This run uses the ASAP7 PDK with modified .lib files. The gates' delay, capacitance and power values were changed, so the results differ from those of the original ASAP7. The other PDK files (.lef, .gds, wire RC) are unchanged.

$ cat config.mk
export PLATFORM = asap7
export DESIGN_NAME = alu_mdu_ctrl
export DESIGN_NICKNAME = d
export VERILOG_FILES = /design/src/rtl/riscv_alu_pkg.sv /design/src/rtl/div_iter_unit.sv /design/src/rtl/alu_mdu_ctrl.sv
export SDC_FILE = /design/constraint.sdc
export NUM_CORES = 1
export LEC_CHECK = 0
export BUFFER_PORTS_ARGS = -buffer_cell BUFx2_ASAP7_75t_R
export CORE_MARGIN = 1
export CORE_UTILIZATION = 29
export CORNER = TC
export CTS_CLUSTER_SIZE = 12
export DETAILED_ROUTE_END_ITERATION = 10
export GPL_TIMING_DRIVEN = 0
export HOLD_SLACK_MARGIN = 12.0
export PLACE_DENSITY = 0.89
export SYNTH_ARGS = -nofsm -noshare
export SYNTH_HDL_FRONTEND = slang
export SYNTH_SLANG_ARGS = --single-unit
export TC_NLDM_LIB_FILES = /design/modified/asap7sc7p5t_AO_RVT_TT_nldm_211120.lib /design/modified/asap7sc7p5t_INVBUF_RVT_TT_nldm_220122.lib /design/modified/asap7sc7p5t_OA_RVT_TT_nldm_211120.lib /design/modified/asap7sc7p5t_SIMPLE_RVT_TT_nldm_211120.lib /design/modified/asap7sc7p5t_SEQ_RVT_TT_nldm_220123.lib
$ cat constraint.sdc
# times in ps, capacitances in fF
create_clock -name CLK -period 170 [get_ports CLK]
set_input_delay 34 -clock CLK [delete_from_list [all_inputs] [get_ports CLK]]
set_output_delay 34 -clock CLK [all_outputs]
set_load 0.5 [all_outputs]
$ cat src/rtl/riscv_alu_pkg.sv
`default_nettype none
// ============================================================================
// Module      : riscv_alu_pkg
// Description : Shared definitions for the RV32I/RV32M execute-stage ALU
//               control decoder: ALU control codes, opcode and funct7
//               constants, divider state encoding, and the decode function.
//               ALU control code format is {m, alt, funct3}.
// Revision    : 1.0 - initial release
// ============================================================================
package riscv_alu_pkg;

    // ALU control codes
    localparam logic [4:0] ALU_ADD  = 5'b00000;
    localparam logic [4:0] ALU_SUB  = 5'b01000;
    localparam logic [4:0] ALU_SLL  = 5'b00001;
    localparam logic [4:0] ALU_SLT  = 5'b00010;
    localparam logic [4:0] ALU_SLTU = 5'b00011;
    localparam logic [4:0] ALU_XOR  = 5'b00100;
    localparam logic [4:0] ALU_SRL  = 5'b00101;
    localparam logic [4:0] ALU_SRA  = 5'b01101;
    localparam logic [4:0] ALU_OR   = 5'b00110;
    localparam logic [4:0] ALU_AND  = 5'b00111;

    // M-extension codes are this prefix followed by funct3
    localparam logic [1:0] ALU_M_PREFIX = 2'b10;

    // Opcodes
    localparam logic [6:0] OP_R = 7'b0110011;
    localparam logic [6:0] OP_I = 7'b0010011;

    // funct7 values
    localparam logic [6:0] F7_BASE = 7'b0000000;
    localparam logic [6:0] F7_ALT  = 7'b0100000;
    localparam logic [6:0] F7_MEXT = 7'b0000001;

    // Divider sequencing states
    typedef enum logic [1:0] {
        ST_IDLE = 2'd0,
        ST_DIV  = 2'd1,
        ST_DONE = 2'd2
    } div_state_t;

    typedef struct packed {
        logic [4:0] code;
        logic       mdu;
        logic       illegal;
    } alu_dec_t;

    // Base (non-alt) operation code selected purely by funct3
    function automatic logic [4:0] base_code(input logic [2:0] f3);
        logic [4:0] code;
        case (f3)
            3'b000:  code = ALU_ADD;
            3'b001:  code = ALU_SLL;
            3'b010:  code = ALU_SLT;
            3'b011:  code = ALU_SLTU;
            3'b100:  code = ALU_XOR;
            3'b101:  code = ALU_SRL;
            3'b110:  code = ALU_OR;
            default: code = ALU_AND;
        endcase
        return code;
    endfunction

    // Full decode. Any illegal combination reports code ADD so the datapath
    // never sees a stray shift or subtract for a trapped instruction.
    function automatic alu_dec_t alu_decode(
        input logic [1:0] alu_op,
        input logic [6:0] op,
        input logic [2:0] f3,
        input logic [6:0] f7,
        input logic       mext_en
    );
        alu_dec_t dec;
        dec.code    = ALU_ADD;
        dec.mdu     = 1'b0;
        dec.illegal = 1'b0;
        case (alu_op)
            2'b00: dec.code = ALU_ADD;
            2'b01: dec.code = ALU_SUB;
            2'b10: begin
                if (op == OP_R) begin
                    if (f7 == F7_BASE) begin
                        dec.code = base_code(f3);
                    end else if (f7 == F7_ALT && f3 == 3'b000) begin
                        dec.code = ALU_SUB;
                    end else if (f7 == F7_ALT && f3 == 3'b101) begin
                        dec.code = ALU_SRA;
                    end else if (f7 == F7_MEXT && mext_en) begin
                        dec.code = {ALU_M_PREFIX, f3};
                        dec.mdu  = 1'b1;
                    end else begin
                        dec.illegal = 1'b1;
                    end
                end else begin
                    // Immediate forms: funct7 only matters for shifts, where
                    // it is the upper immediate field (shamt qualifier).
                    case (f3)
                        3'b001: begin
                            if (f7 == F7_BASE) dec.code    = ALU_SLL;
                            else               dec.illegal = 1'b1;
                        end
                        3'b101: begin
                            if (f7 == F7_BASE)     dec.code    = ALU_SRL;
                            else if (f7 == F7_ALT) dec.code    = ALU_SRA;
                            else                   dec.illegal = 1'b1;
                        end
                        default: dec.code = base_code(f3);
                    endcase
                end
            end
            default: dec.illegal = 1'b1;
        endcase
        if (dec.illegal) begin
            dec.code = ALU_ADD;
        end
        return dec;
    endfunction

endpackage
`default_nettype wire

$ cat src/rtl/div_iter_unit.sv
`default_nettype none
// ============================================================================
// Module      : div_iter_unit
// Description : Unsigned restoring-division datapath, one quotient bit per
//               step. Holds divisor, partial remainder and the shifting
//               dividend/quotient register. Exposes the next-step values so
//               the controller can capture the final result on the same edge
//               as the last step.
// Ports       : clk, rst (async, active-high)
//               i_load      - capture i_dividend / i_divisor, clear remainder
//               i_step      - perform one restoring step
//               i_dividend  - unsigned dividend magnitude
//               i_divisor   - unsigned divisor magnitude (non-zero)
//               o_quotient_next / o_remainder_next - result of the next step
// Revision    : 1.0 - initial release
// ============================================================================
module div_iter_unit #(
    parameter int XLEN = 32
) (
    input  logic            clk,
    input  logic            rst,
    input  logic            i_load,
    input  logic            i_step,
    input  logic [XLEN-1:0] i_dividend,
    input  logic [XLEN-1:0] i_divisor,
    output logic [XLEN-1:0] o_quotient_next,
    output logic [XLEN-1:0] o_remainder_next
);

    logic [XLEN-1:0] r_quo;
    logic [XLEN-1:0] r_rem;
    logic [XLEN-1:0] r_dvs;
    logic [XLEN:0]   w_trial;

    // Shift the next dividend bit into the remainder and try subtracting.
    // The extra top bit is the borrow: set means the divisor did not fit.
    assign w_trial          = {r_rem, r_quo[XLEN-1]} - {1'b0, r_dvs};
    assign o_quotient_next  = {r_quo[XLEN-2:0], ~w_trial[XLEN]};
    assign o_remainder_next = w_trial[XLEN] ? {r_rem[XLEN-2:0], r_quo[XLEN-1]}
                                            : w_trial[XLEN-1:0];

    always_ff @(posedge clk or posedge rst) begin
        if (rst) begin
            r_quo <= '0;
            r_rem <= '0;
            r_dvs <= '0;
        end else if (i_load) begin
            r_quo <= i_dividend;
            r_rem <= '0;
            r_dvs <= i_divisor;
        end else if (i_step) begin
            r_quo <= o_quotient_next;
            r_rem <= o_remainder_next;
        end
    end

endmodule
`default_nettype wire

$ cat src/rtl/alu_mdu_ctrl.sv
`default_nettype none
// ============================================================================
// Module      : alu_mdu_ctrl
// Description : Registered ALU control decoder for the RV32I/RV32M execute
//               stage with a multi-cycle signed/unsigned divider sequencer.
//               Decode results appear one cycle after acceptance; divides
//               stall the pipeline for XLEN cycles, special cases (divide by
//               zero, signed overflow) complete in one cycle.
// Config      : define ALU_MDU_CTRL_MEXT_EN to include M-extension decode and
//               the divider. Without it funct7=0000001 is illegal, In_ready
//               is tied high and Stall/Div_valid/Div_result are tied low.
// Ports       : CLK, RST (async, active-high)
//               In_valid/In_ready      - decode request handshake
//               ALU_OP, OP, Func3, Func7 - decode inputs
//               Rs1_data, Rs2_data     - dividend / divisor
//               ALU_control, Ctrl_valid, Mdu_sel, Illegal - decode outputs
//               Stall                  - divide in progress
//               Div_result, Div_valid  - divider result
//               XLEN must be at least 8.
// Revision    : 1.0 - initial release
// ============================================================================
module alu_mdu_ctrl
    import riscv_alu_pkg::*;
#(
    parameter int XLEN = 32
) (
    input  logic            CLK,
    input  logic            RST,
    input  logic            In_valid,
    output logic            In_ready,
    input  logic [1:0]      ALU_OP,
    input  logic [6:0]      OP,
    input  logic [2:0]      Func3,
    input  logic [6:0]      Func7,
    input  logic [XLEN-1:0] Rs1_data,
    input  logic [XLEN-1:0] Rs2_data,
    output logic [4:0]      ALU_control,
    output logic            Ctrl_valid,
    output logic            Mdu_sel,
    output logic            Illegal,
    output logic            Stall,
    output logic [XLEN-1:0] Div_result,
    output logic            Div_valid
);

`ifdef ALU_MDU_CTRL_MEXT_EN
    localparam logic c_mext_en = 1'b1;
`else
    localparam logic c_mext_en = 1'b0;
`endif

    alu_dec_t w_dec;
    logic     w_accept;

    assign w_dec    = alu_decode(ALU_OP, OP, Func3, Func7, c_mext_en);
    assign w_accept = In_valid && In_ready;

    // Decode register: outputs hold until the next accepted request
    always_ff @(posedge CLK or posedge RST) begin
        if (RST) begin
            ALU_control <= ALU_ADD;
            Mdu_sel     <= 1'b0;
            Illegal     <= 1'b0;
            Ctrl_valid  <= 1'b0;
        end else begin
            Ctrl_valid <= w_accept;
            if (w_accept) begin
                ALU_control <= w_dec.code;
                Mdu_sel     <= w_dec.mdu;
                Illegal     <= w_dec.illegal;
            end
        end
    end

`ifdef ALU_MDU_CTRL_MEXT_EN
    localparam int             CW           = (XLEN > 1) ? $clog2(XLEN) : 1;
    localparam logic [CW-1:0]  c_count_init = CW'(XLEN - 1);
    localparam logic [XLEN-1:0] c_int_min   = {1'b1, {(XLEN-1){1'b0}}};

    div_state_t      r_state;
    div_state_t      w_state_next;
    logic [CW-1:0]   r_count;
    logic            r_neg_q;
    logic            r_neg_r;
    logic            r_want_rem;

    logic            w_is_div;
    logic            w_signed;
    logic            w_want_rem;
    logic            w_div_zero;
    logic            w_ovf;
    logic            w_special;
    logic            w_div_start;
    logic            w_div_special;
    logic            w_step;
    logic            w_last_step;
    logic [XLEN-1:0] w_a_mag;
    logic [XLEN-1:0] w_b_mag;
    logic [XLEN-1:0] w_special_res;
    logic [XLEN-1:0] w_q_next;
    logic [XLEN-1:0] w_r_next;
    logic [XLEN-1:0] w_fixed_res;

    // funct3: 100 DIV, 101 DIVU, 110 REM, 111 REMU
    assign w_is_div   = w_dec.mdu && Func3[2];
    assign w_signed   = ~Func3[0];
    assign w_want_rem = Func3[1];

    assign w_div_zero = (Rs2_data == '0);
    assign w_ovf      = w_signed && (Rs1_data == c_int_min) && (&Rs2_data);
    assign w_special  = w_div_zero || w_ovf;

    assign w_div_start   = w_accept && w_is_div && !w_special;
    assign w_div_special = w_accept && w_is_div && w_special;

    // Architectural results for the cases the iterative datapath cannot do
    always_comb begin
        w_special_res = '0;
        if (w_div_zero) begin
            w_special_res = w_want_rem ? Rs1_data : {XLEN{1'b1}};
        end else begin
            w_special_res = w_want_rem ? '0 : Rs1_data;
        end
    end

    // Magnitudes; INT_MIN negates to itself, which is its correct
    // unsigned magnitude.
    assign w_a_mag = (w_signed && Rs1_data[XLEN-1]) ? -Rs1_data : Rs1_data;
    assign w_b_mag = (w_signed && Rs2_data[XLEN-1]) ? -Rs2_data : Rs2_data;

    assign w_step      = (r_state == ST_DIV);
    assign w_last_step = w_step && (r_count == '0);

    div_iter_unit #(
        .XLEN (XLEN)
    ) u_div_iter (
        .clk              (CLK),
        .rst              (RST),
        .i_load           (w_div_start),
        .i_step           (w_step),
        .i_dividend       (w_a_mag),
        .i_divisor        (w_b_mag),
        .o_quotient_next  (w_q_next),
        .o_remainder_next (w_r_next)
    );

    // Sign fix-up applied to the value produced by the final step
    always_comb begin
        w_fixed_res = '0;
        if (r_want_rem) begin
            w_fixed_res = r_neg_r ? -w_r_next : w_r_next;
        end else begin
            w_fixed_res = r_neg_q ? -w_q_next : w_q_next;
        end
    end

    // In_ready is kept out of the FSM process: the accept term feeds the
    // next-state logic, and merging them would form a combinational loop.
    assign In_ready = (r_state != ST_DIV);

    always_ff @(posedge CLK or posedge RST) begin
        if (RST) begin
            r_state <= ST_IDLE;
        end else begin
            r_state <= w_state_next;
        end
    end

    always_comb begin
        w_state_next = r_state;
        Stall        = 1'b0;
        Div_valid    = 1'b0;
        case (r_state)
            ST_IDLE, ST_DONE: begin
                Div_valid = (r_state == ST_DONE);
                if (w_div_start) begin
                    w_state_next = ST_DIV;
                end else if (w_div_special) begin
                    w_state_next = ST_DONE;
                end else begin
                    w_state_next = ST_IDLE;
                end
            end
            ST_DIV: begin
                Stall = 1'b1;
                if (r_count == '0) begin
                    w_state_next = ST_DONE;
                end
            end
            default: w_state_next = ST_IDLE;
        endcase
    end

    always_ff @(posedge CLK or posedge RST) begin
        if (RST) begin
            r_count    <= '0;
            r_neg_q    <= 1'b0;
            r_neg_r    <= 1'b0;
            r_want_rem <= 1'b0;
            Div_result <= '0;
        end else begin
            if (w_div_start) begin
                r_count    <= c_count_init;
                r_neg_q    <= w_signed && (Rs1_data[XLEN-1] ^ Rs2_data[XLEN-1]);
                r_neg_r    <= w_signed && Rs1_data[XLEN-1];
                r_want_rem <= w_want_rem;
            end else if (w_step && r_count != '0) begin
                r_count <= r_count - 1'b1;
            end

            if (w_div_special) begin
                Div_result <= w_special_res;
            end else if (w_last_step) begin
                Div_result <= w_fixed_res;
            end
        end
    end
`else
    logic w_unused_ops;

    assign w_unused_ops = ^{Rs1_data, Rs2_data};
    assign In_ready     = 1'b1;
    assign Stall        = 1'b0;
    assign Div_valid    = 1'b0;
    assign Div_result   = '0;
`endif

endmodule
`default_nettype wire
$ cat asap7_excerpts/config.mk
# Some lines of asap7/config.mk
# A value set with ?= is a default, which the design's own settings replace.
export DONT_USE_CELLS          = *x1p*_ASAP7* *xp*_ASAP7*
export DONT_USE_CELLS          += SDF* ICG*
export IO_PLACER_H             ?= M4
export IO_PLACER_V             ?= M5
export PLACE_DENSITY ?= 0.60
export MIN_ROUTING_LAYER       ?= M2
export MIN_CLK_ROUTING_LAYER   ?= M4
export MAX_ROUTING_LAYER       ?= M7
$ cat asap7_excerpts/tech.lef
# Some lines of asap7/lef/asap7_tech_1x_201209.lef
LAYER M2
  TYPE ROUTING ;
  DIRECTION HORIZONTAL ;
  WIDTH 0.018 ;
  PITCH 0.045 0.036 ;
END M2
LAYER M3
  TYPE ROUTING ;
  DIRECTION VERTICAL ;
  PITCH 0.036 ;
  WIDTH 0.018 ;
END M3
LAYER M4
  TYPE ROUTING ;
  DIRECTION HORIZONTAL ;
  PITCH 0.048 ;
  WIDTH 0.024 ;
END M4
LAYER M5
  TYPE ROUTING ;
  DIRECTION VERTICAL ;
  PITCH 0.048 ;
  WIDTH 0.024 ;
END M5
LAYER M6
  TYPE ROUTING ;
  DIRECTION HORIZONTAL ;
  PITCH 0.064 ;
  WIDTH 0.032 ;
END M6
LAYER M7
  TYPE ROUTING ;
  DIRECTION VERTICAL ;
  PITCH 0.064 ;
  WIDTH 0.032 ;
  TYPE ROUTING ;
  DIRECTION VERTICAL ;
END M7
# Some lines of asap7/lef/asap7sc7p5t_28_R_1x_220121a.lef
SITE asap7sc7p5t
  CLASS CORE ;
  SIZE 0.054 BY 0.270 ;
END asap7sc7p5t
$ cat asap7_excerpts/setRC.tcl
# Some lines of asap7/setRC.tcl
# kohm/um and fF/um, for estimates until the routed wires are extracted.
set_layer_rc -layer M2 -resistance 4.62311E-02 -capacitance 1.84542E-01
set_layer_rc -layer M3 -resistance 3.63251E-02 -capacitance 1.53955E-01
set_layer_rc -layer M4 -resistance 2.03083E-02 -capacitance 1.89434E-01
set_layer_rc -layer M5 -resistance 1.93005E-02 -capacitance 1.71593E-01
set_layer_rc -layer M6 -resistance 1.18619E-02 -capacitance 1.76146E-01
set_layer_rc -layer M7 -resistance 1.25311E-02 -capacitance 1.47030E-01
set_wire_rc -signal -resistance 3.23151E-02 -capacitance 1.73323E-01
set_wire_rc -clock -resistance 5.13971E-02 -capacitance 1.44549E-01
$ cat asap7_excerpts/modified/cells.lib
/* modified .lib (not the original values) */
/* An excerpt, not the whole library; the values are the modified ones that the flow read. Cells:
   for some kinds of gate, the type with the most total area after synthesis of the first run. Some
   cells of the worst setup path after synthesis of the first run are included. Delay tables are
   given for some arcs of that path, cut to the rows and columns near its slews and loads. The other
   tables are samples, cut to their first index points. Units and nominal conditions, the same in
   each file, are given once. Other cells, attributes and tables are omitted. */
/* /design/modified/asap7sc7p5t_AO_RVT_TT_nldm_211120.lib (modified) */
library (asap7sc7p5t_AO_RVT_TT_nldm_211120) {
  delay_model : table_lookup;
  capacitive_load_unit (1,ff);
  leakage_power_unit : "1pW";
  time_unit : "1ps";
  voltage_unit : "1V";
  nom_voltage : 0.7;
  lu_table_template (delay_template_7x7_x1) {
    variable_1 : input_net_transition;
    variable_2 : total_output_net_capacitance;
  }
  cell (AO32x1_ASAP7_75t_R) {
    area : 0.11664;
    leakage_power () {
      value : 103.485;
    }
    pin (Y) {
      direction : output;
      function : "(A1 * A2 * A3) + (B1 * B2)";
      max_capacitance : 46.08;
      timing () {
        related_pin : "A1";
        timing_sense : positive_unate;
        timing_type : combinational;
        cell_rise (delay_template_7x7_x1) {
          index_1 ("5, 10");
          index_2 ("0.72, 1.44, 2.88");
          values ( \
            "11.1743, 13.0276, 16.2747", \
            "11.8273, 13.7078, 16.9536" \
          );
        }
      }
    }
    pin (A1) {
      direction : input;
      capacitance : 0.452159;
    }
    pin (A2) {
      direction : input;
      capacitance : 0.375185;
    }
    pin (A3) {
      direction : input;
      capacitance : 0.418794;
    }
    pin (B1) {
      direction : input;
      capacitance : 0.398746;
    }
    pin (B2) {
      direction : input;
      capacitance : 0.36102;
    }
  }
}
/* /design/modified/asap7sc7p5t_INVBUF_RVT_TT_nldm_220122.lib (modified) */
library (asap7sc7p5t_INVBUF_RVT_TT_nldm_211120) {
  lu_table_template (delay_template_7x7_x1) {
    variable_1 : input_net_transition;
    variable_2 : total_output_net_capacitance;
  }
  power_lut_template (power_template_7x7_x1) {
    variable_1 : input_transition_time;
    variable_2 : total_output_net_capacitance;
  }
  cell (BUFx2_ASAP7_75t_R) {
    area : 0.0729;
    leakage_power () {
      value : 227.831;
    }
    pin (Y) {
      direction : output;
      function : "A";
      max_capacitance : 92.16;
      internal_power () {
        related_pin : "A";
        rise_power (power_template_7x7_x1) {
          index_1 ("5, 10, 20");
          index_2 ("1.44, 2.88");
          values ( \
            "0.323255, 0.338713", \
            "0.316475, 0.33065", \
            "0.302363, 0.311412" \
          );
        }
      }
    }
    pin (A) {
      direction : input;
      capacitance : 0.577021;
    }
  }
  cell (BUFx3_ASAP7_75t_R) {
    area : 0.08748;
    pin (Y) {
      direction : output;
      function : "A";
      max_capacitance : 92.16;
      timing () {
        related_pin : "A";
        timing_sense : positive_unate;
        timing_type : combinational;
        cell_rise (delay_template_7x7_x1) {
          index_1 ("5, 10, 20");
          index_2 ("1.44, 2.88");
          values ( \
            "11.1952, 12.9524", \
            "12.4888, 14.2373", \
            "14.8915, 16.6225" \
          );
        }
      }
    }
    pin (A) {
      direction : input;
      capacitance : 0.679957;
    }
  }
  cell (INVx1_ASAP7_75t_R) {
    area : 0.04374;
    leakage_power () {
      value : 45.5313;
    }
    pin (Y) {
      direction : output;
      function : "!A";
      max_capacitance : 46.08;
      timing () {
        related_pin : "A";
        timing_sense : negative_unate;
        timing_type : combinational;
        cell_rise (delay_template_7x7_x1) {
          index_1 ("5, 10");
          index_2 ("0.72, 1.44, 2.88");
          values ( \
            "4.00615, 5.70792, 9.03379", \
            "5.04563, 6.73722, 10.0415" \
          );
        }
      }
      internal_power () {
        related_pin : "A";
        rise_power (power_template_7x7_x1) {
          index_1 ("5, 10");
          index_2 ("0.72, 1.44");
          values ( \
            "0.136165, 0.139728", \
            "0.130185, 0.133547" \
          );
        }
      }
    }
    pin (A) {
      direction : input;
      capacitance : 0.557935;
    }
  }
}
/* /design/modified/asap7sc7p5t_OA_RVT_TT_nldm_211120.lib (modified) */
library (asap7sc7p5t_OA_RVT_TT_nldm_211120) {
  lu_table_template (delay_template_7x7_x1) {
    variable_1 : input_net_transition;
    variable_2 : total_output_net_capacitance;
  }
  cell (OA21x2_ASAP7_75t_R) {
    area : 0.10206;
    pin (Y) {
      direction : output;
      function : "(A1 * B) + (A2 * B)";
      max_capacitance : 92.16;
      timing () {
        related_pin : "A1";
        timing_sense : positive_unate;
        timing_type : combinational;
        cell_rise (delay_template_7x7_x1) {
          index_1 ("5, 10");
          index_2 ("1.44, 2.88");
          values ( \
            "19.5625, 22.9828", \
            "20.973, 24.391" \
          );
        }
      }
    }
    pin (A1) {
      direction : input;
      capacitance : 0.504762;
    }
    pin (A2) {
      direction : input;
      capacitance : 0.532251;
    }
    pin (B) {
      direction : input;
      capacitance : 0.521115;
    }
  }
  cell (OAI22x1_ASAP7_75t_R) {
    area : 0.1458;
    leakage_power () {
      value : 177.703;
    }
    pin (Y) {
      direction : output;
      function : "(!A1 * !A2) + (!B1 * !B2)";
      max_capacitance : 46.08;
    }
    pin (A1) {
      direction : input;
      capacitance : 0.973946;
    }
    pin (A2) {
      direction : input;
      capacitance : 1.09946;
    }
    pin (B1) {
      direction : input;
      capacitance : 0.890661;
    }
    pin (B2) {
      direction : input;
      capacitance : 1.02083;
    }
  }
}
/* /design/modified/asap7sc7p5t_SIMPLE_RVT_TT_nldm_211120.lib (modified) */
library (asap7sc7p5t_SIMPLE_RVT_TT_nldm_211120) {
  lu_table_template (delay_template_7x7_x1) {
    variable_1 : input_net_transition;
    variable_2 : total_output_net_capacitance;
  }
  cell (AND3x1_ASAP7_75t_R) {
    area : 0.08748;
    leakage_power () {
      value : 166.254;
    }
    pin (Y) {
      direction : output;
      function : "(A * B * C)";
      max_capacitance : 46.08;
    }
    pin (A) {
      direction : input;
      capacitance : 0.648731;
    }
    pin (B) {
      direction : input;
      capacitance : 0.608317;
    }
    pin (C) {
      direction : input;
      capacitance : 0.607519;
    }
  }
  cell (AND4x1_ASAP7_75t_R) {
    area : 0.10206;
    pin (Y) {
      direction : output;
      function : "(A * B * C * D)";
      max_capacitance : 46.08;
      timing () {
        related_pin : "C";
        timing_sense : positive_unate;
        timing_type : combinational;
        cell_rise (delay_template_7x7_x1) {
          index_1 ("10, 20");
          index_2 ("0.72, 1.44, 2.88");
          values ( \
            "14.773, 16.8061, 20.2269", \
            "15.6667, 17.6986, 21.116" \
          );
        }
      }
    }
    pin (A) {
      direction : input;
      capacitance : 0.654082;
    }
    pin (B) {
      direction : input;
      capacitance : 0.607773;
    }
    pin (C) {
      direction : input;
      capacitance : 0.604234;
    }
    pin (D) {
      direction : input;
      capacitance : 0.624557;
    }
  }
  cell (NAND2x1_ASAP7_75t_R) {
    area : 0.08748;
    leakage_power () {
      value : 100.359;
    }
    pin (Y) {
      direction : output;
      function : "(!A) + (!B)";
      max_capacitance : 46.08;
      timing () {
        related_pin : "A";
        timing_sense : negative_unate;
        timing_type : combinational;
        cell_rise (delay_template_7x7_x1) {
          index_1 ("5, 10, 20");
          index_2 ("0.72, 1.44, 2.88");
          values ( \
            "7.57528, 9.73915, 13.9596", \
            "8.82752, 11.0624, 15.2688", \
            "11.498, 13.6908, 17.9493" \
          );
        }
      }
    }
    pin (A) {
      direction : input;
      capacitance : 0.851557;
    }
    pin (B) {
      direction : input;
      capacitance : 0.851685;
    }
  }
  cell (NOR2x1_ASAP7_75t_R) {
    area : 0.08748;
    leakage_power () {
      value : 103.399;
    }
    pin (Y) {
      direction : output;
      function : "(!A * !B)";
      max_capacitance : 46.08;
      timing () {
        related_pin : "B";
        timing_sense : negative_unate;
        timing_type : combinational;
        cell_rise (delay_template_7x7_x1) {
          index_1 ("10, 20, 40");
          index_2 ("0.72, 1.44");
          values ( \
            "6.21661, 8.14682", \
            "7.85786, 10.1281", \
            "10.0324, 13.0649" \
          );
        }
      }
    }
    pin (A) {
      direction : input;
      capacitance : 0.931265;
    }
    pin (B) {
      direction : input;
      capacitance : 0.945977;
    }
  }
  cell (OR2x2_ASAP7_75t_R) {
    area : 0.08748;
    leakage_power () {
      value : 126.156;
    }
    pin (Y) {
      direction : output;
      function : "(A) + (B)";
      max_capacitance : 92.16;
      timing () {
        related_pin : "B";
        timing_sense : positive_unate;
        timing_type : combinational;
        cell_rise (delay_template_7x7_x1) {
          index_1 ("5, 10, 20");
          index_2 ("1.44, 2.88, 5.76");
          values ( \
            "11.8028, 14.0448, 18.0614", \
            "12.9241, 15.2055, 19.2179", \
            "15.1353, 17.3566, 21.3577" \
          );
        }
      }
    }
    pin (A) {
      direction : input;
      capacitance : 0.405374;
    }
    pin (B) {
      direction : input;
      capacitance : 0.416611;
    }
  }
  cell (TIEHIx1_ASAP7_75t_R) {
    area : 0.04374;
    leakage_power () {
      value : 1.45554;
    }
    pin (H) {
      direction : output;
      function : "1";
    }
  }
  cell (XOR2x2_ASAP7_75t_R) {
    area : 0.16038;
    leakage_power () {
      value : 246.474;
    }
    pin (Y) {
      direction : output;
      function : "(A * !B) + (!A * B)";
      max_capacitance : 92.16;
      timing () {
        related_pin : "A";
        timing_sense : positive_unate;
        timing_type : combinational;
        when : "!B";
        cell_rise (delay_template_7x7_x1) {
          index_1 ("5, 10, 20");
          index_2 ("1.44, 2.88, 5.76");
          values ( \
            "19.2618, 22.5285, 28.1271", \
            "20.2705, 23.5349, 29.1334", \
            "22.1408, 25.39, 30.969" \
          );
        }
      }
    }
    pin (A) {
      direction : input;
      capacitance : 0.920837;
    }
    pin (B) {
      direction : input;
      capacitance : 0.972031;
    }
  }
}
/* /design/modified/asap7sc7p5t_SEQ_RVT_TT_nldm_220123.lib (modified) */
library (asap7sc7p5t_SEQ_RVT_TT_nldm_220123) {
  lu_table_template (delay_template_7x7) {
    variable_1 : input_net_transition;
    variable_2 : total_output_net_capacitance;
  }
  power_lut_template (passive_power_template_7x1) {
    variable_1 : input_transition_time;
  }
  cell (DFFASRHQNx1_ASAP7_75t_R) {
    area : 0.37908;
    leakage_power () {
      value : 409.748;
    }
    pin (QN) {
      direction : output;
      function : "IQN";
      max_capacitance : 46.08;
      timing () {
        related_pin : "CLK";
        timing_sense : non_unate;
        timing_type : rising_edge;
        cell_rise (delay_template_7x7) {
          index_1 ("5, 10");
          index_2 ("0.72, 1.44");
          values ( \
            "25.1301, 27.6716", \
            "25.9752, 28.5158" \
          );
        }
      }
    }
    pin (CLK) {
      direction : input;
      capacitance : 0.453641;
      internal_power () {
        when : "(!D * !RESETN * !SETN * !QN)";
        rise_power (passive_power_template_7x1) {
          index_1 ("5, 10, 20");
          values ( \
            "0.459264, 0.454266, 0.445872" \
          );
        }
      }
    }
    pin (D) {
      direction : input;
      capacitance : 0.550445;
    }
    pin (RESETN) {
      direction : input;
      capacitance : 0.724994;
    }
    pin (SETN) {
      direction : input;
      capacitance : 1.05786;
    }
    ff (IQN,IQNN) {
      clear : "!SETN";
      clocked_on : "CLK";
      next_state : "!D";
      preset : "!RESETN";
    }
  }
}
(results with the modified .lib)
# After elaboration in Yosys (flattened, before gate mapping)
# Cells that the tools add are included.
# word_totals
reg_bits,7
input_bits,86
output_inout_bits,43
# op_classes
mux,21
n_eq_ne,10
reduce_logical,6
# ops
operator,count
$pmux 3 s7,1
$pmux 5 s2,2
$mux 4,4
$mux 5,3
$pmux 3 s5,1
$eq 7x6->1 const B,2
$eq 3x3->1 const B,3
$mux 1,8
$logic_not 7->1,1
$eq 3x2->1 const B,2
$pmux 1 s2,2
$eq 3x1->1 const B,1
$logic_not 3->1,1
$eq 2x1->1 const B,1
$eq 2x2->1 const B,1
$logic_and 1x1->1,2
$logic_not 2->1,1
$reduce_or 2->1,1

# Longest topological paths before layout
# Gate-level depths: netlist of the first run.
# logic_depth
depth_word,8
depth_mapped,6
mapped_depth_nobuf,5

# Worst setup path before layout of the first run
# OpenSTA, ideal clock, no wires.
# synth_path
kind,input -> register
start,input Func7[1]
end,register ALU_control[3]
arrival_time_ps,126.5
n_path_buf,1
t_required_ps,161.1
setup_time_ps,8.9
stages,6
slack_ps,34.6
path_cell_list,OR4x1 NOR2x1 AND4x1 OA21x2 OR2x2 BUFx3
# synth_between
elab_chain_len,8
# synth_lines
element,line,rtl
start: declaration,alu_mdu_ctrl.sv:34,"input logic [6:0] Func7,"
$eq 7x6->1,"riscv_alu_pkg.sv:85, riscv_alu_pkg.sv:87, riscv_alu_pkg.sv:105",
$logic_and 1x1->1,riscv_alu_pkg.sv:87,end else if (f7 == F7_ALT && f3 == 3'b101) begin
$mux 4 / $mux 1 (equally long branches),riscv_alu_pkg.sv:87,
$mux 4 / $mux 1 (equally long branches),riscv_alu_pkg.sv:85,end else if (f7 == F7_ALT && f3 == 3'b000) begin
$mux 5 / $mux 1 (equally long branches),riscv_alu_pkg.sv:83,if (f7 == F7_BASE) begin
$mux 5 / $mux 1 (equally long branches),riscv_alu_pkg.sv:82,if (op == OP_R) begin
$pmux 5 s2 / $pmux 1 s2 (equally long branches),riscv_alu_pkg.sv:78,case (alu_op)
$mux 5 (*),riscv_alu_pkg.sv:114,if (dec.illegal) begin
end signal: assignment,alu_mdu_ctrl.sv:68,ALU_control <= w_dec.code;
end: declaration,alu_mdu_ctrl.sv:37,"output logic [4:0] ALU_control,"
# Mark *: on every way between the ends. The rest lies on a longest branch, timed or not.
# A chain may end at the register's enable or synchronous reset.

# Worst setup path after layout of the first run
# Same ends and word-level chain as after synthesis.

# The excerpt's cells in the synthesized netlist of the first run
# synth_cell_usage
lib_cell,count,total_area_um2
BUFx2,38,2.770
DFFASRHQNx1,6,2.274
INVx1,13,0.569
OAI22x1,3,0.437
AND3x1,3,0.262
NOR2x1,3,0.262
OR2x2,3,0.262
AO32x1,2,0.233
AND4x1,2,0.204
OA21x2,2,0.204
BUFx3,2,0.175
XOR2x2,1,0.160
NAND2x1,1,0.087
TIEHIx1,1,0.044
types not in the excerpt (10),15,1.604
all cells,95,9.550

# Cell delays on the worst setup path before layout of the first run
# OpenSTA, ideal clock, no wires.
# synth_path_start
kind,input -> register
port_arrival_ps,34.0
# synth_path_arcs
lib_cell,arc,edges,input_transition_ps,output_load_fF,cell_delay_ps,t_out_ps
OR4x1,D -> Y,fall -> fall,0.0,2.23,28.6,62.6
NOR2x1,B -> Y,fall -> rise,16.1,1.25,8.8,71.4
AND4x1,C -> Y,rise -> rise,11.0,1.01,15.7,87.1
OA21x2,A1 -> Y,rise -> rise,8.4,0.42,18.1,105.2
OR2x2,B -> Y,rise -> rise,7.4,0.68,11.1,116.3
BUFx3,A -> Y,rise -> rise,5.3,0.55,10.2,126.5
# synth_path_end
arrival_time_ps,126.5
t_required_ps,161.1
slack_ps,34.6

(results with the modified .lib)
==> results of run 1 <==
-- sequential cells by signal, indices dropped and copies added (netlist names) --
signal / flops
Illegal: 1
ALU_control: 4
Ctrl_valid: 1
-- where the power goes --
group / leakage (nW) / total [mW] / internal [mW] / switching (mW)
Sequential: 1.35 / 0.0556 / 0.0544 / 0.00124
Combinational: 16.6 / 0.0702 / 0.0503 / 0.0199
Clock: 0.342 / 0.0465 / 0.0333 / 0.0131
Total: 18.3 / 0.172 / 0.138 / 0.0343
-- per-stage QoR --
stage | util | worst slack (ps) | cells | hold WS [ps]
CTS | 0.480 | 45.1 | 206 | 18.3
global route | 0.480 | 42.6 | 206 | 18.8
floorplan | - | 34.6 | 136 | 28.2
global placement | 0.473 | 20.2 | 203 | 29.2
finish | 0.480 | 44.5 | 206 | 18.2
detailed placement | 0.473 | 20.2 | 203 | 30.2
-- routing by layer --
layer | global-route usage | wire length [µm] | up-vias
M7 | 0 | 0 | -
M3 | 0.0745 | 76 | 76
M2 | 0.0703 | 57 | 351
M4 | 0.0392 | 42 | 32
M5 | 0.0279 | 21 | 0
M1 | - | - | 366
M6 | 0 | 0 | 0
-- cell families (layout without fill, tap and decap cells) --
kind of cell	Yosys count	in the layout	synth area share
buf+inv	54	84	0.383
xor+xnor	1	1	0.0168
other cells	2	43	0.00916
simple gates	19	19	0.183
compound gates	13	13	0.169
flops	6	6	0.238
-- final cells by class --
| cell class | instances | area, µm² |
|---|---|---|
| inverter | 13 | 0.569 |
| tap | 40 | 1.17 |
| timing repair buffer | 27 | 1.97 |
| multi-input combinational | 33 | 3.53 |
| fill | 173 | 15.9 |
| tie | 43 | 1.88 |
| sequential | 6 | 2.27 |
| buffer | 41 | 3.09 |
| clock buffer | 3 | 0.219 |
-- Yosys cell counts (all sizes together) --
cell type,count
AND2,2
AND4,2
AO21,1
OA21,2
NOR2,3
AOI211,1
AND3,3
TIELO,1
OR3,2
BUF,41
OR2,3
AND5,1
DFFASRHQN,6
TIEHI,1
INV,13
AO32,2
OR4,2
AO22,1
OAI21,3
NAND2,1
OAI22,3
XOR2,1
-- worst max-delay path by stage --
stage / slack [ps] / cells past startpoint / endpoint / startpoint
finish: 44 / 7 / ALU_control[3]$_DFFE_PP0P_ / Func7[1]
CTS: 45 / 7 / ALU_control[3]$_DFFE_PP0P_ / Func7[1]
floorplan: 35 / 6 / ALU_control[3]$_DFFE_PP0P_ / Func7[1]
global placement: 20 / 7 / ALU_control[3]$_DFFE_PP0P_ / Func7[1]
detailed placement: 20 / 7 / ALU_control[3]$_DFFE_PP0P_ / Func7[1]
global route: 43 / 7 / ALU_control[3]$_DFFE_PP0P_ / Func7[1]
-- critical path, stage by stage --
cell    delay, ps
BUFx2          11
OR4x1          30
NOR2x1         10
AND4x1         16
OA21x2         19
OR2x2          11
BUFx3          10
==> metrics.cfg, run 1 <==
[die]
die_w_um=7.74
ioPinCount=129
coreArea_um2=30.6
rows=20
dieArea_um2=59.9
die_h_um=7.74
initial_core_util=0.312

[worst_setup_path]
setup.worst_path.start_class=input pin
worstPathArrival_ps=141
reg2reg_from=ALU_control[3]$_DFFE_PP0P_
critical_path_class=input pin to flip-flop
worstPathMaxFanout=3
cp-end-kind=flip-flop
cp.required_ps=186
r2r-end=ALU_control[3]$_DFFE_PP0P_
rr_worst_depth=3
rrSetupSlack_ps=97

[yosys]
synth_area_leader_cell=BUFx2
synth_seq_cells=6
synthDistinctLibCells=24
synth_area_um2=9.55
synth_area_per_cell_um2=0.101
yosysSeqAreaShare=0.238
synthCells=95
synth.top_cells.by_area=BUFx2 (29%), DFFASRHQNx1 (24%), INVx1 (6.0%)
synth.top_cell.area_share=0.290
yosys_warnings=1

[cts]
cts-buffers-inserted=3
post_cts.repair.setup_buffers=0
cts_root_buffer=BUFx2
cts_max_level=1
path_clk_slew_ps=8
ctsHoldBuffers=0
cts.sinks=6
clk_latency_ps=25
ctsResizeCount=0
cts_tree=built
cts_buffer_depth=2

[final_layout]
stdcell_area_um2=14.7
n_antenna_cell=0
most-common-layout-cells=BUFx2 (68), TIELOx1 (36), INVx1 (13)
syn_to_final_growth_pct=53.9
layout_commonest_cell=BUFx2
nNetsFinal=254
layout-drive-gt1-share=0.476

[sta]
finalSetupViolations=0
hold_viol=0
setup_tns_ps=0
max_slew.worst_pin.slew_ps=34.0
drv_slew=0
slew_headroom=0.894
rsz0062_at_grt=false
period_needed_ps=126
fin_crit_sh=0.738
clock-skew-final_ps=0
max_freq_ghz=7.97

[global_routing]
grt_max_degree=8
grt.total_usage=0.0423
grt_overflow=0
grt_pass1_vias=877
grt_pass1_wl_um=327

[detailed_routing]
dr.first_iter.drc_count=2
antenna_left=0
drt_pass1_iterations=2
vias_per_cell=4.00
routed_wirelength_um=198
num_vias=825
drc=0
wire_per_inst_um=0.961

[flow_run]
max-cap-violations=0

[power]
power_uw=172
ir_worst_vdd_v=0.00576
power_density_mw_per_mm2=11700
cellLeakagePower_nw=18.3

[place]
place_congestion=0.508
dp.final_hpwl_um=194
place_area_um2=14.5
io_buffers=27

[min_path]
hold_path.class=input pin to asynchronous set/reset pin

[status]
outcome=complete, no violations

No activity file was read; power rests on OpenSTA's default activity.
==> inputs of run 2 (changes only) <==
==> constraint.sdc (replaced) <==
# times in ps, capacitances in fF
create_clock -name CLK -period 120 [get_ports CLK]
set_input_delay 24 -clock CLK [delete_from_list [all_inputs] [get_ports CLK]]
set_output_delay 24 -clock CLK [all_outputs]
set_load 0.5 [all_outputs]
(results with the modified .lib)
==> run 2 against run 1 <==
Count of clock-buffer cells in the layout is the same. Via count grew 0.85%. Global-route usage shrank 0.17 points. Combinational power grew 44%. Sequential share of layout area shrank 0.15 points. Register-to-register slack lost 49 ps. Final area grew 0.99%. Cell count grew 0.97%. Clock power grew 43%. Sequential cell count is the same. Critical endpoint is now ALU_control[2]$_DFFE_PP0P_.
==> metrics.cfg, run 2 (synthesis gave the netlist of run 1 again) <==
[status]
outcome=complete, no violations

[final_layout]
nNetsFinal=256
n_antenna_cell=0
postLayoutCoreUtil=0.485
layout-drive-gt1-share=0.482
syn_to_final_growth_pct=55.4
most-common-layout-cells=BUFx2 (70), TIELOx1 (36), INVx1 (13)
layout_commonest_cell=BUFx2
reg_top3=ALU_control x4, Ctrl_valid x1, Illegal x1
largest_reg_flops=4
largest_register=ALU_control
stdcell_area_um2=14.8
instances_no_fill=208

[cts]
path_clk_slew_ps=8
post_cts.repair.setup_buffers=0
cts_tree=built
clk_latency_ps=25
cts_root_buffer=BUFx2
ctsResizeCount=0
cts.sinks=6
cts_buffer_depth=2
cts-buffers-inserted=3
ctsHoldBuffers=2
cts_max_level=1

[worst_setup_path]
reg2reg_from=ALU_control[3]$_DFFE_PP0P_
r2r-end=ALU_control[3]$_DFFE_PP0P_
cp-end-kind=flip-flop
worstPathArrival_ps=130
worstPathMaxFanout=4
rr_worst_depth=3
cp.required_ps=136
critical_path_class=input pin to flip-flop
rrSetupSlack_ps=48
setup.worst_path.start_class=input pin

[detailed_routing]
drt_pass1_iterations=2
wire_per_inst_um=0.947
dr.first_iter.drc_count=8
routed_wirelength_um=197
drc=0
vias_per_cell=4.00
antenna_left=0
num_vias=832

[sta]
finalSetupViolations=0
clock-skew-final_ps=0
timing.hold.ws_ps=20.3
drv_slew=0
max_freq_ghz=8.76
period_needed_ps=114
slew_headroom=0.895
fin_crit_sh=0.952
setup_tns_ps=0
max_slew.worst_pin.slew_ps=33.5
hold_viol=0
rsz0062_at_grt=false

[die]
initial_core_util=0.312
die_w_um=7.74
rows=20
ioPinCount=129
die_h_um=7.74
dieArea_um2=59.9
coreArea_um2=30.6

[power]
pwr-share-clk=0.269
cellLeakagePower_nw=18.5
switching_share=0.200
power_frac_comb=0.411
ir_worst_vdd_v=0.00627
pwr-share-seq=0.320
netSwitchingPower_uw=49.3
power_density_mw_per_mm2=16600
internal-power_uw=197

[global_routing]
grt_pass1_vias=827
grt_overflow=0
grt_pass1_wl_um=307
grt_max_degree=8
grt.total_usage=0.0406

[flow_run]
max-cap-violations=0

[place]
place_congestion=0.473
io_buffers=27
place_area_um2=14.5
dp.final_hpwl_um=193
placedCellCount=203

[min_path]
hold_path_end=Ctrl_valid$_DFF_PP0_
min-delay-start=In_valid
whs_path_depth=2
hold_path.class=input pin to flip-flop

-- run 2: how the worst max path moves through the flow --
stage          startpoint                         end  slack (ps)  cells past startpoint
2_1_floorplan    Func7[6]  ALU_control[2]$_DFFE_PP0P_          -5                      6
3_3_place_gp     Func7[6]  ALU_control[2]$_DFFE_PP0P_         -19                      7
3_5_place_dp     Func7[6]  ALU_control[2]$_DFFE_PP0P_         -19                      7
4_1_cts          Func7[6]  ALU_control[2]$_DFFE_PP0P_           6                      7
5_1_grt          Func7[6]  ALU_control[2]$_DFFE_PP0P_           4                      7
6_report         Func7[6]  ALU_control[2]$_DFFE_PP0P_           6                      7
-- run 2: final cells by class --
class	instances	area (µm²)
tie	43	1.88
tap	40	1.17
multi-input combinational	33	3.53
inverter	13	0.569
fill	189	15.8
clock buffer	3	0.219
buffer	41	3.09
timing repair buffer	29	2.11
sequential	6	2.27
-- run 2: critical path, cell delays in order --
cell     delay (ps)
BUFx2            11
OR4x1            30
OR2x2            17
BUFx6f           13
OAI22x1          11
AO32x1           13
BUFx3            11
-- run 2: routing by layer --
layer  vias to the layer above  wire [µm]  track usage
M7                           -          0            0
M6                           0          0            0
M5                           0         22       0.0322
M4                          35         38       0.0392
M3                          73         78       0.0714
M2                         354         58       0.0615
M1                         370          -            -
-- run 2: metrics by stage --
step           power, mW  setup slack (ps)
6_report           0.246              5.79
4_1_cts            0.246              5.89
3_5_place_dp       0.178             -19.2
5_1_grt            0.255              3.53
3_3_place_gp       0.177             -19.0
2_1_floorplan      0.147             -4.81
-- run 2: power by group through the flow --
stage                     Clock [mW]  Sequential, mW  Combinational [mW]
after global routing          0.0694          0.0789               0.106
after floorplan                    0          0.0794              0.0673
after CTS                     0.0671          0.0788               0.100
after global placement             0          0.0796              0.0978
final                         0.0664          0.0787               0.101
after detailed placement           0          0.0797              0.0984
==> inputs of run 3 (changes only) <==
--- a/config.mk
+++ b/config.mk
@@ -7,13 +7,13 @@
 export LEC_CHECK = 0
 export BUFFER_PORTS_ARGS = -buffer_cell BUFx2_ASAP7_75t_R
 export CORE_MARGIN = 1
-export CORE_UTILIZATION = 29
+export CORE_UTILIZATION = 32
 export CORNER = TC
 export CTS_CLUSTER_SIZE = 12
 export DETAILED_ROUTE_END_ITERATION = 10
 export GPL_TIMING_DRIVEN = 0
 export HOLD_SLACK_MARGIN = 12.0
-export PLACE_DENSITY = 0.89
+export PLACE_DENSITY = 0.95
 export SYNTH_ARGS = -nofsm -noshare
 export SYNTH_HDL_FRONTEND = slang
 export SYNTH_SLANG_ARGS = --single-unit
==> constraint.sdc (replaced) <==
# times in ps, capacitances in fF
create_clock -name CLK -period 135 [get_ports CLK]
set_input_delay 27 -clock CLK [delete_from_list [all_inputs] [get_ports CLK]]
set_output_delay 27 -clock CLK [all_outputs]
set_load 0.5 [all_outputs]
(results with the modified .lib)
==> run 3 against run 2 <==
Die area shrank 7.0%. Cell count shrank 0.96%. Sequential power shrank 11%. Clock skew is the same. Sequential cell count is the same. Worst hold slack gained 2.9 ps. Routed wire length is the same. Non-clock buffer count is the same. Via count grew 1.4%. Final area shrank 0.39%. Critical path depth is the same.
==> metrics.cfg, run 3 (synthesis gave the netlist of run 1 again) <==
[status]
outcome=complete, no violations

[cts]
cts-buffers-inserted=3
cts_buffer_depth=2
cts_root_buffer=BUFx2
post_cts.repair.setup_buffers=0
path_clk_slew_ps=8
cts.sinks=6
cts_tree=built
clk_latency_ps=25
cts_max_level=1

[die]
coreArea_um2=27.7
ioPinCount=129
initial_core_util=0.345
die_w_um=7.46
dieArea_um2=55.7
die_h_um=7.46
rows=19

[worst_setup_path]
cp-end-kind=flip-flop
critical_path_class=input pin to flip-flop
slowest_stage=OR4x1
max_stage_delay_ps=30
worstPathArrival_ps=134
cp.required_ps=151
crit_chain=BUFx2 -> OR4x1 -> NOR2x1 -> AND4x1 -> OA21x2 -> OR2x2 -> BUFx3
worstPathMaxFanout=3
setup.worst_path.start_class=input pin

[sta]
period_needed_ps=118
slew_headroom=0.893
max_freq_ghz=8.51
max_slew.worst_pin.slew_ps=34.2
finalSetupViolations=0
drv_slew=0
clock-skew-final_ps=0
fin_crit_sh=0.871
rsz0062_at_grt=false
hold_viol=0
setup_tns_ps=0

[global_routing]
grt_pass1_wl_um=324
use_m2=0.0767
grt_max_degree=8
top_usage_layer=M3
grt_pass1_vias=833
grt_overflow=0
use_m4=0.0333
grtUsagem3=0.0779
grt.total_usage=0.0446

[final_layout]
largest_register=ALU_control
fillers=147
most-common-layout-cells=BUFx2 (70), TIELOx1 (36), INVx1 (13)
reg_top3=ALU_control x4, Ctrl_valid x1, Illegal x1
n_antenna_cell=0
syn_to_final_growth_pct=54.8
largest_reg_flops=4
instances_no_fill=206
layout-drive-gt1-share=0.482
layout_commonest_cell=BUFx2
nNetsFinal=256

[detailed_routing]
vias_per_cell=4.10
wl_m3_um=81
dr.first_iter.drc_count=6
drc=0
antenna_left=0
routed_wirelength_um=197
drt_pass1_iterations=2
wl_m2_um=61
num_vias=844
routed-wl-m4_um=30
wire_per_inst_um=0.956

[flow_run]
max-cap-violations=0

[place]
place_congestion=0.488
placedCellCount=201
dp.final_hpwl_um=187
io_buffers=27

[power]
power_density_mw_per_mm2=14800
ir_worst_vdd_v=0.00760
cellLeakagePower_nw=18.5

[min_path]
hold_path.class=input pin to asynchronous set/reset pin

-- run 3: cell counts in the layout (fill, tap and decap cells not counted) --
No cell type changed its count.
-- run 3: layer usage --
metal / part of all wire / vias to the layer above
M6: 0 / 0
M7: 0 / -
M2: 0.31 / 366
M4: 0.15 / 33
M5: 0.12 / 0
M3: 0.41 / 75
M1: - / 370
-- run 3: where the power goes --
part           switching, mW  internal [mW]  total [mW]
Clock                 0.0173         0.0420      0.0593
Combinational         0.0253         0.0647      0.0900
Sequential           0.00154         0.0685      0.0700
-- run 3: repair_timing --
| item | CTS | global route |
|---|---|---|
| hold endpoints to repair | 7 | 0 |
| hold buffers | 2 | 0 |
| gates resized for setup | 0 | 0 |
-- run 3: area by class of cell --
cell class                      count  area [µm²]  area share
Multi-Input combinational cell     33        3.53       0.239
Buffer                             41        3.09       0.209
Sequential cell                     6        2.27       0.154
Timing Repair Buffer               29        2.11       0.143
Tie cell                           43        1.88       0.127
Tap cell                           38        1.11      0.0750
Inverter                           13       0.569      0.0385
Clock buffer                        3       0.219      0.0148
-- run 3: final timing paths --
kind / start / depth (start not counted) / slack, ps / to
worst max-delay path: Func7[1] / 7 / 17 / ALU_control[3]$_DFFE_PP0P_
worst min-delay path: RST / 3 / 23 / Illegal$_DFFE_PP0P_
worst max register to register: ALU_control[3]$_DFFE_PP0P_ / 3 / 63 / ALU_control[3]$_DFFE_PP0P_
worst min register to register: Illegal$_DFFE_PP0P_ / 1 / 30 / Illegal$_DFFE_PP0P_
max in group asynchronous: RST / 3 / 103 / ALU_control[3]$_DFFE_PP0P_
min in group CLK: In_valid / 2 / 24 / Ctrl_valid$_DFF_PP0_
-- run 3: worst max-delay path, delay by kind of cell --
family | cells | cell delay [ps]
and+or+nand+nor | 4 | 66
buffers and inverters | 2 | 21
AOI/OAI and AO/OA | 1 | 19
-- run 3: per-stage QoR --
step | power [mW] | util | setup slack, ps | hold WS [ps] | instance area, µm²
finish | 0.219 | 0.534 | 17.5 | 23.1 | 14.8
global route | 0.227 | 0.534 | 15.9 | 23.3 | 14.8
CTS | 0.219 | 0.534 | 17.3 | 23.2 | 14.8
detailed placement | 0.158 | 0.521 | -7.55 | 29.9 | 14.4
global placement | 0.158 | 0.521 | -7.48 | 29.5 | 14.4
floorplan | 0.130 | - | 6.61 | 21.9 | 11.3
